<file path="config.mk">
export PLATFORM = asap7
export DESIGN_NAME = cp0_flat
export DESIGN_NICKNAME = d
export VERILOG_FILES = /design/src/rtl/cp0_if.sv /design/src/rtl/cp0.sv /design/src/flat_wrapper.sv
export SDC_FILE = /design/constraint.sdc
export NUM_CORES = 1
export LEC_CHECK = 0
export ABC_AREA = 1
export BUFFER_PORTS_ARGS = -buffer_cell BUFx2_ASAP7_75t_R
export CORE_ASPECT_RATIO = 0.7
export CORE_MARGIN = 1
export CORE_UTILIZATION = 54
export CORNER = WC
export CTS_CLUSTER_SIZE = 25
export DETAILED_ROUTE_END_ITERATION = 10
export PLACE_DENSITY_LB_ADDON = 0.15
export SYNTH_ARGS = -nofsm -noshare
export SYNTH_HDL_FRONTEND = slang
export SYNTH_SLANG_ARGS = --single-unit
</file>
<file path="constraint.sdc">
# times in ps, capacitances in fF
create_clock -name clk -period 975 [get_ports clk]
set_input_delay 97.5 -clock clk [delete_from_list [all_inputs] [get_ports clk]]
set_output_delay 97.5 -clock clk [all_outputs]
set_load 3 [all_outputs]
</file>
<file path="src/rtl/cp0_if.sv">
// cp0 bus: M-stage access/trap signals between the core and coprocessor 0.
// master = core side (drives requests), slave = cp0 (drives trap/read data).
interface cp0_if;
    logic        we;
    logic [4:0]  a1;
    logic [4:0]  a2;
    logic [31:0] din;
    logic [31:0] pc;
    logic        bd;
    logic [4:0]  exc_code_in;
    logic [31:0] badvaddr_in;
    logic [5:0]  hw_int;
    logic        eret;
    logic        req;
    logic [31:0] epc_out;
    logic [31:0] dout;
    logic [31:0] handler;

    modport master (
        output we, a1, a2, din, pc, bd, exc_code_in,
        output badvaddr_in, hw_int, eret,
        input  req, epc_out, dout, handler
    );

    modport slave (
        input  we, a1, a2, din, pc, bd, exc_code_in,
        input  badvaddr_in, hw_int, eret,
        output req, epc_out, dout, handler
    );
endinterface

</file>
<file path="src/rtl/cp0.sv">
// cp0: interrupt/exception responder with SR/Cause/EPC/PRId (+BadVAddr).
// Ports: clk, reset (sync, active-high), bus (cp0_if.slave).
// Optional: define CP0_BADVADDR_EN to add BadVAddr (reg 8).
module cp0 #(
    parameter logic [31:0] HANDLER_ADDR = 32'h0000_4180,
    parameter logic [31:0] PRID_VALUE   = 32'h2020_0706
) (
    input logic clk,
    input logic reset,
    cp0_if.slave bus
);

    logic [5:0]  im_q;
    logic        exl_q;
    logic        ie_q;
    logic        bd_q;
    logic [5:0]  ip_q;
    logic [4:0]  exc_q;
    logic [31:0] epc_q;

    logic        int_req;
    logic        exc_req;
    logic        req;
    logic [31:0] pc_al;
    logic [31:0] epc_d;
    logic [4:0]  exc_d;
    logic [31:0] dout_d;

    assign int_req = (|(bus.hw_int & im_q)) & ie_q & ~exl_q;
    assign exc_req = (bus.exc_code_in != 5'd0) & ~exl_q;
    assign req     = int_req | exc_req;

    assign pc_al = {bus.pc[31:2], 2'b00};
    // Delay-slot traps restart at the branch, one word back.
    assign epc_d = bus.bd ? pc_al - 32'd4 : pc_al;
    assign exc_d = int_req ? 5'd0 : bus.exc_code_in;

`ifdef CP0_BADVADDR_EN
    logic [31:0] badv_q;
    logic        unused_ok;
    assign unused_ok = ^bus.pc[1:0];

    always_ff @(posedge clk) begin
        if (reset) begin
            badv_q <= '0;
        end else if (exc_req & ~int_req &
                     (bus.exc_code_in == 5'd4 ||
                      bus.exc_code_in == 5'd5)) begin
            badv_q <= bus.badvaddr_in;
        end
    end
`else
    logic unused_ok;
    assign unused_ok = ^{bus.pc[1:0], bus.badvaddr_in};
`endif

    always_ff @(posedge clk) begin
        if (reset) begin
            im_q  <= '0;
            exl_q <= 1'b0;
            ie_q  <= 1'b0;
            bd_q  <= 1'b0;
            ip_q  <= '0;
            exc_q <= '0;
            epc_q <= '0;
        end else begin
            ip_q <= bus.hw_int;
            if (req) begin
                exl_q <= 1'b1;
                bd_q  <= bus.bd;
                exc_q <= exc_d;
                epc_q <= epc_d;
            end else begin
                if (bus.eret) begin
                    exl_q <= 1'b0;
                end
                // An mtc0 to SR in the eret cycle wins over eret.
                if (bus.we) begin
                    case (bus.a2)
                        5'd12: begin
                            im_q  <= bus.din[15:10];
                            exl_q <= bus.din[1];
                            ie_q  <= bus.din[0];
                        end
                        5'd14: epc_q <= {bus.din[31:2], 2'b00};
                        default: ;
                    endcase
                end
            end
        end
    end

    always_comb begin
        dout_d = '0;
        case (bus.a1)
`ifdef CP0_BADVADDR_EN
            5'd8:  dout_d = badv_q;
`endif
            5'd12: dout_d = {16'h0, im_q, 8'h0, exl_q, ie_q};
            5'd13: dout_d = {bd_q, 15'h0, ip_q, 3'h0, exc_q, 2'h0};
            5'd14: dout_d = epc_q;
            5'd15: dout_d = PRID_VALUE;
            default: dout_d = '0;
        endcase
    end

    assign bus.req     = req;
    assign bus.epc_out = epc_q;
    assign bus.dout    = dout_d;
    assign bus.handler = HANDLER_ADDR;

endmodule

</file>
<file path="src/flat_wrapper.sv">
// flat-port wrapper written by rule: the top's interface ports become plain ports
module cp0_flat 
#(
    parameter logic [31:0] HANDLER_ADDR = 32'h0000_4180,
    parameter logic [31:0] PRID_VALUE   = 32'h2020_0706
)
  (clk, reset, bus_we, bus_a1, bus_a2, bus_din, bus_pc, bus_bd, bus_exc_code_in, bus_badvaddr_in, bus_hw_int, bus_eret, bus_req, bus_epc_out, bus_dout, bus_handler);
  cp0_if bus_i ();
  input logic clk;
  input logic reset;
  input wire logic [$bits(bus_i.we)-1:0] bus_we;
  input wire logic [$bits(bus_i.a1)-1:0] bus_a1;
  input wire logic [$bits(bus_i.a2)-1:0] bus_a2;
  input wire logic [$bits(bus_i.din)-1:0] bus_din;
  input wire logic [$bits(bus_i.pc)-1:0] bus_pc;
  input wire logic [$bits(bus_i.bd)-1:0] bus_bd;
  input wire logic [$bits(bus_i.exc_code_in)-1:0] bus_exc_code_in;
  input wire logic [$bits(bus_i.badvaddr_in)-1:0] bus_badvaddr_in;
  input wire logic [$bits(bus_i.hw_int)-1:0] bus_hw_int;
  input wire logic [$bits(bus_i.eret)-1:0] bus_eret;
  output wire logic [$bits(bus_i.req)-1:0] bus_req;
  output wire logic [$bits(bus_i.epc_out)-1:0] bus_epc_out;
  output wire logic [$bits(bus_i.dout)-1:0] bus_dout;
  output wire logic [$bits(bus_i.handler)-1:0] bus_handler;
  assign bus_i.we = bus_we;
  assign bus_i.a1 = bus_a1;
  assign bus_i.a2 = bus_a2;
  assign bus_i.din = bus_din;
  assign bus_i.pc = bus_pc;
  assign bus_i.bd = bus_bd;
  assign bus_i.exc_code_in = bus_exc_code_in;
  assign bus_i.badvaddr_in = bus_badvaddr_in;
  assign bus_i.hw_int = bus_hw_int;
  assign bus_i.eret = bus_eret;
  assign bus_req = bus_i.req;
  assign bus_epc_out = bus_i.epc_out;
  assign bus_dout = bus_i.dout;
  assign bus_handler = bus_i.handler;
  cp0 #(.HANDLER_ADDR(HANDLER_ADDR), .PRID_VALUE(PRID_VALUE)) u_core (.clk(clk), .reset(reset), .bus(bus_i));
endmodule
</file>
* Word-level counts from Yosys, hierarchy flattened
Cells that the tools add are included.
** Storage, ports and cells
- Flip-flop bits (word level) :: 52
- Input port bits :: 122
- Output and inout bits :: 97
- Logic and storage cells :: 37
** Cells by class
- $add $sub $neg :: 1
- Equality and inequality tests :: 6
- Multiplexer cells :: 10
- Bitwise gates (word level) :: 7
- Reductions and logical operators :: 6
** Operator list (number)
- 32-bit two-way mux :: 4
- 32-bit case mux with 4 select lines :: 1
- 32-bit by 3-bit subtractor with 32-bit output, second input constant :: 1
- 5-bit by 4-bit equality test with 1-bit output, second input constant :: 6
- 6-bit AND :: 1
- 6-bit OR reduction :: 1
- 5-bit two-way mux :: 1
- 5-bit nonzero test :: 1
- 1-bit two-way mux :: 4
- 2-bit nonzero test :: 2
- 1-bit AND :: 3
- 3-bit AND reduction :: 1
- 1-bit NOT :: 2
- 2-bit AND reduction :: 1
- 1-bit OR :: 1

* Longest topological paths before layout
Gate-level depths: netlist (run 1).
- Depth in word-level cells :: 7
- Gate-level depth with buffers :: 10

* Worst setup path after synthesis (run 1)
Ideal clock, no wire load.
- Path type :: input-to-output
- Start :: input bus_a1[3]
- End :: output bus_dout[6]
- Arrival :: 324.0 ps
- Data required time :: 877.5 ps
- Setup slack :: 553.5 ps
- Stages :: 6
- Path buffers :: 3
- Path through :: AND2x2 AND3x1 BUFx2 BUFx2 AO32x1 BUFx2
** On the way
- Cells in the longest elaborated chain, start to end :: 2
** RTL lines
- start: declaration :: RTL line flat_wrapper.sv:12 : input wire logic [$bits(bus_i.a1)-1:0] bus_a1;
- 5-bit by 4-bit equality test with 1-bit output :: RTL line cp0.sv:95 : case (bus.a1)
- 32-bit case mux with 4 select lines (*) :: RTL line cp0.sv:95
- end: declaration :: RTL line flat_wrapper.sv:23 : output wire logic [$bits(bus_i.dout)-1:0] bus_dout;
Mark *: on every way between the ends. The rest lies on a longest branch, timed or not.

* Worst setup path after layout (run 1)
- Start :: register u_core.im_q[0]
- End :: output bus_req
** On the way
- Cells in the longest elaborated chain, start to end :: 5
** RTL lines
- start: declaration :: RTL line cp0.sv:13 : logic [5:0] im_q;
- start signal: assignment :: RTL line cp0.sv:81 : im_q <= bus.din[15:10];
- 6-bit AND :: RTL line cp0.sv:29 : assign int_req = (|(bus.hw_int & im_q)) & ie_q & ~exl_q;
- 6-bit OR reduction :: RTL line cp0.sv:29
- 1-bit AND (2 in series) :: RTL line cp0.sv:29
- 1-bit OR :: RTL line cp0.sv:31 : assign req = int_req | exc_req;
- end: declaration :: RTL line flat_wrapper.sv:21 : output wire logic [$bits(bus_i.req)-1:0] bus_req;
Every way passes these cells.

==> flow_metrics.tcl, run 1 <==
set metrics [dict create \
    period_needed_ps 685.7 \
    timing.final.crit_share_pct 70.33 \
    rsz0062_at_grt "no" \
    crit_required_ps 878 \
    nFillCells 640 \
    die_h_um 10.97 \
    worstMarginPinSlew_ps 269.8 \
    reg2reg_setup_slack_ps 413 \
    die_w_um 14.81 \
    fin_hold_ws_ps 39.34 \
    critPathMaxFanout 23 \
    clock_latency_ps 86 \
    ir_drop_uv 817.6 \
    wl_m2_um 620 \
    relSlewSlack_pct 15.68 \
    vias 5176 \
    routed_wl_um 1575 \
    drc_errors 0 \
    area_growth_pct 16.88 \
    numCtsBuffers 5 \
    port_buffers 150 \
    initial_utilization_pct 56.33 \
    synthXorXnorAreaFrac_pct 3.620 \
    drive_above_1_share_pct 32.21 \
    r2r-end "u_core.im_q[0]$_SDFFE_PP0P_" \
    path_clk_slew_ps 44 \
    yosys_warnings 1 \
    finalCoreUtilization_pct 65.84 \
    synth_adder_area_share_pct 0 \
    ys_seq_elements 50 \
    gp_congestion 0.5866 \
    synth_compound_area_share_pct 24.49 \
    critPathKind "reg -> out" \
    synth_simple_gate_area_share_pct 33.29 \
    syn-cell-area_um2 62.02 \
    grt_pass1_wl_um 2379 \
    leakage_nw 809.4 \
    r2r_cells 8 \
    p_per_area_nw_per_um2 1690 \
    synth_area_per_cell_um2 0.1069 \
    grt_usage_pct 11.58 \
    cts_buffer_depth 2 \
    postCtsSetupBuffers 0 \
    syn_inst 580 \
    end_kind "primary output" \
    viasPerCell 6.653 \
    r2r_start "u_core.im_q[1]$_SDFFE_PP0P_" \
    num_rows 32 \
    route.m4.wl_um 233 \
    post_drt_wl_per_cell_um 2.024 \
    min_to "u_core.ip_q[2]$_SDFF_PP0_" \
    htree_levels 2 \
    synthTopCellsByArea "DFFHQNx1 (24%), NAND2x1 (10%), NOR2x1 (9.2%), OAI21x1 (7.5%), INVx1 (6.8%)" \
    dpl_worst_slack_ps 379.6 \
    drtIter0Drc 67 \
    fin_nets 835 \
    tns_ps 0 \
    m3WireLength_um 644 \
    antenna_left 0 \
    core_area_um2 110.1 \
    hold_viol 0 \
    io_pins 219 \
    grt_max_degree 31 \
    fin_ws_ps 289.3 \
    cp_data_arrival_time_ps 588 \
    antennaDiodeCount 0 \
    synthFlopType "DFFHQNx1" \
    first_pass_iters 4 \
    synth_area_leader_cell "DFFHQNx1" \
    clock.fmax_mhz 1458 \
    cts_sinks 50 \
    post_cts_resized 0 \
    run_status "finished clean" \
    hold_depth 2 \
    ys_seq_area_share_pct 23.51 \
    grt_overflow 0 \
    hold_path_startpoint "bus_hw_int[2]" \
    synth_comb_area_leader "simple AND/OR/NAND/NOR gates" \
    grt_pass1_vias 4913 \
    clock_tree.root_cell "BUFx4" \
    hold_buffers 0 \
    finalSetupViolCount 0 \
    yosysTopAreaCellShare_pct 23.51 \
    min_path_type "in -> reg" \
    cap_violations 0 \
    synth_cell_types 32 \
    fin_skew_ps 6.660 \
    dieArea_um2 162.4 \
    synthArstFlopShare_pct 0 \
    slew_violations 0 \
    dp_hpwl_um 1297 \
    cts_tree "done" \
    cp-start-kind "flip-flop" \
]
registers in the layout, indices dropped and copies added (netlist names):
register            flops
u_core.exl_q            1
u_core.ie_q             1
u_core.bus.epc_out     30
u_core.bd_q             1
u_core.exc_q            5
u_core.ip_q             6
u_core.im_q             6
cells by family after synthesis:
group / after synthesis
xor+xnor: 14
compound gates: 135
buf+inv: 160
simple gates: 219
other cells: 2
flops: 50
worst max-delay path: stages, from the launching register on:
cell and delay (ps):
DFFHQNx1 82, INVx1 33, NAND2x1 23, NAND3x1 33, NOR2x1 29, OAI21x1 124
BUFx5 111, BUFx2 55
worst max path at each step:
stage	from	to	depth (start not counted)
after global placement	bus_hw_int[4]	bus_req	7
after floorplan	bus_a1[3]	bus_dout[6]	6
final	u_core.im_q[0]$_SDFFE_PP0P_	bus_req	7
after global routing	u_core.im_q[1]$_SDFFE_PP0P_	bus_req	7
after CTS	u_core.im_q[4]$_SDFFE_PP0P_	bus_req	7
after detailed placement	bus_hw_int[4]	bus_req	7
synth_stat cells (2+ instances only):
| cell type | n |
|---|---|
| NOR2x2 | 2 |
| AO221x1 | 5 |
| OAI21x1 | 40 |
| DFFHQNx1 | 50 |
| AOI211x1 | 6 |
| BUFx2 | 50 |
| OR3x1 | 3 |
| OR2x2 | 3 |
| AND3x1 | 31 |
| XOR2x2 | 10 |
| NAND3x1 | 8 |
| OA21x2 | 20 |
| XNOR2x2 | 4 |
| AO32x1 | 6 |
| INVx2 | 3 |
| NAND2x1 | 74 |
| NOR2x1 | 65 |
| AOI21x1 | 30 |
| BUFx3 | 7 |
| AO21x1 | 27 |
| BUFx4f | 2 |
| AND2x2 | 23 |
| INVx1 | 96 |
| NOR3x1 | 7 |
per-layer routing:
| metal | share of wire [%] | GRT usage [%] | vias up |
|---|---|---|---|
| M1 | - | - | 2024 |
| M2 | 39 | 28.63 | 2651 |
| M3 | 41 | 20.08 | 402 |
| M4 | 15 | 4.963 | 99 |
| M5 | 4.8 | 3.281 | 0 |
| M6 | 0 | 0 | 0 |
| M7 | 0 | 0 | - |
power by group:
part           total (mW)  internal [mW]  switching [mW]  leakage [nW]
sequential         0.0533         0.0517         0.00140           140
combinational      0.0444         0.0170          0.0267           658
clock              0.0248        0.00920          0.0156          11.2
total               0.123         0.0779          0.0438           809
layout make-up:
| type | instances | area [µm²] | share of cell area, % |
|---|---|---|---|
| multi-input cells | 368 | 38.08 | 52.53 |
| flip-flops and latches | 50 | 14.58 | 20.11 |
| repair buffers | 155 | 11.37 | 15.69 |
| inverters | 99 | 4.374 | 6.034 |
| well taps | 64 | 1.866 | 2.574 |
| tie cells | 34 | 1.487 | 2.051 |
| clock buffers | 7 | 0.6561 | 0.9051 |
| clock inverters | 1 | 0.07290 | 0.1006 |
stage by stage:
stage               instances  area [µm²]  total power, mW
floorplan                 612       63.42          0.08872
global placement          770       71.76          0.09900
detailed placement        770       71.76          0.09943
CTS                       778       72.49           0.1226
global route              778       72.49           0.1263
finish                    778       72.49           0.1225
placed cells by master, fill, tap and decap left out, drive strengths merged:
| master | count |
|---|---|
| NOR2 | 67 |
| AND3 | 31 |
| NAND2 | 75 |
| OR3 | 3 |
| TIELO | 31 |
| OR2 | 3 |
| INV | 100 |
| TIEHI | 3 |
| NOR3 | 7 |
| DFFHQN | 50 |
| AOI21 | 30 |
| BUF | 162 |
| XNOR2 | 4 |
| OA21 | 20 |
| AOI211 | 6 |
| NAND3 | 9 |
| AND2 | 23 |
| AND4 | 1 |
| OAI21 | 40 |
| AO21 | 27 |
| AO32 | 6 |
| XOR2 | 10 |
| AOI22 | 1 |
| AO221 | 5 |
Note: power is estimated with default switching activity, not from simulation.
==> inputs of run 2 (changes only) <==
- CORE_UTILIZATION: 54 -> 45
- clock period: 975 -> 620 ps (I/O delays scaled with it)
==> run 2 against run 1 <==
Effect of this change:
- die area rose by 17%
- combinational power rose by 57%
- clock-buffer cell count did not move
- largest cell class unchanged
- largest power group unchanged
==> flow_metrics.tcl, run 2 (same netlist as run 1, synthesis figures left out) <==
set metrics [dict create \
    cp_data_arrival_time_ps 518 \
    io_pins 219 \
    critPathKind "reg -> out" \
    cts_tree "done" \
    cp_slowest_stage_delay_ps 113 \
    drtIter0Drc 80 \
    clock_tree.root_cell "BUFx4" \
    wl_m2_um 671 \
    port_buffers 150 \
    core_area_um2 135.9 \
    p_per_area_nw_per_um2 2676 \
    m3WireLength_um 674 \
    post_drt_wl_per_cell_um 2.053 \
    reg2reg_setup_slack_ps 130 \
    r2r_cells 9 \
    min_path_type "in -> reg" \
    die_h_um 11.82 \
    fin_nets 839 \
    most-common-layout-cells "BUFx2 (156), INVx1 (96), NAND2x1 (74)" \
    cts_buffer_depth 2 \
    cp_top_family "buffers and inverters" \
    gp_congestion 0.5700 \
    first_pass_iters 4 \
    postCtsSetupBuffers 0 \
    htree_levels 2 \
    area_growth_pct 17.91 \
    r2r_start "u_core.im_q[4]$_SDFFE_PP0P_" \
    grt_usage_pct 10.42 \
    total_power_mw 0.1957 \
    clock_latency_ps 85 \
    drc_errors 0 \
    cap_violations 0 \
    r2r-end "u_core.im_q[2]$_SDFFE_PP0P_" \
    fin_skew_ps 5.611 \
    grt_pass1_wl_um 2505 \
    cts_sinks 50 \
    worstMarginPinSlew_ps 247.0 \
    cp_num_buf_inv 3 \
    crit_path_top_delay_cell "BUFx3" \
    path_cells "INVx1 > NAND2x1 > NAND3x1 > NOR2x1 > OAI21x1 > BUFx3 > BUFx2" \
    grt_overflow 0 \
    cp-start-kind "flip-flop" \
    numCtsBuffers 5 \
    ir_drop_uv 1074 \
    dieArea_um2 189.5 \
    run_status "finished clean" \
    routed_wl_um 1622 \
    grt_pass1_vias 5029 \
    die_w_um 16.03 \
    period_needed_ps 580.0 \
    finalSetupViolCount 0 \
    hold_path_startpoint "bus_hw_int[0]" \
    critPathMaxFanout 36 \
    drive_above_1_share_pct 32.59 \
    dp_hpwl_um 1336 \
    initial_utilization_pct 45.62 \
    end_kind "primary output" \
    slew_violations 0 \
    largest_register_ffs 30 \
    nFillCells 798 \
    relSlewSlack_pct 22.81 \
    viasPerCell 6.596 \
    leakage_nw 816.0 \
    path_clk_slew_ps 44 \
    antennaDiodeCount 0 \
    clock.fmax_mhz 1724 \
    rsz0062_at_grt "no" \
    grt_max_degree 37 \
    crit_required_ps 558 \
    route.m4.wl_um 187 \
    tns_ps 0 \
    vias 5211 \
    hold_depth 2 \
    hold_viol 0 \
    mostFrequentLayoutCell "BUFx2" \
    min_to "u_core.ip_q[0]$_SDFF_PP0_" \
    timing.final.crit_share_pct 93.55 \
    num_rows 36 \
    antenna_left 0 \
]
-- run 2: timing repair --
action	4_1_cts	5_1_grt
hold buffers	0	3
gates resized for setup	0	0
hold endpoints to repair	0	3
-- run 2: final cells by class --
class                      instances  area, µm²  area share [%]
tie                               34      1.487           2.033
tap                               72      2.100           2.871
clock buffer                       7     0.7436           1.017
timing repair buffer             159      11.66           15.95
sequential                        50      14.58           19.94
inverter                          99      4.374           5.981
clock inverter                     1     0.1021          0.1396
multi-input combinational        368      38.08           52.07
-- run 2: report_power, final --
group	total, mW	switching (mW)	internal [mW]
Clock	0.0423	0.0253	0.0169
Combinational	0.0699	0.0425	0.0267
Sequential	0.0835	0.00208	0.0813
-- run 2: per-layer routing --
metal | vias to the layer above | GRT usage [%] | part of all wire, %
M1 | 2032 | - | -
M7 | - | 0 | 0
M2 | 2693 | 25.01 | 41
M4 | 100 | 4.275 | 12
M5 | 0 | 3.010 | 5.4
M3 | 386 | 18.84 | 42
M6 | 0 | 0 | 0
-- run 2: worst max-delay path by stage --
stage,start,end,depth (start not counted)
final,u_core.im_q[4]$_SDFFE_PP0P_,bus_req,7
after global routing,u_core.im_q[4]$_SDFFE_PP0P_,bus_req,7
after CTS,u_core.im_q[4]$_SDFFE_PP0P_,bus_req,7
after detailed placement,u_core.im_q[4]$_SDFFE_PP0P_,u_core.im_q[0]$_SDFFE_PP0P_,9
after global placement,u_core.im_q[4]$_SDFFE_PP0P_,u_core.im_q[4]$_SDFFE_PP0P_,9
after floorplan,u_core.exl_q$_SDFF_PP0_,u_core.bus.epc_out[27]$_SDFFE_PP0P_,9
-- run 2: per-stage QoR --
stage	hold WS [ps]	utilization, %	setup slack [ps]	instance area (µm²)	cells
after global routing	0.5807	53.80	15.54	73.13	790
final	5.168	53.80	39.97	73.13	790
after CTS	3.753	53.64	43.53	72.91	787
after floorplan	72.98	-	250.5	63.42	612
after global placement	98.61	53.01	146.4	72.07	779
after detailed placement	99.37	53.01	141.5	72.07	779
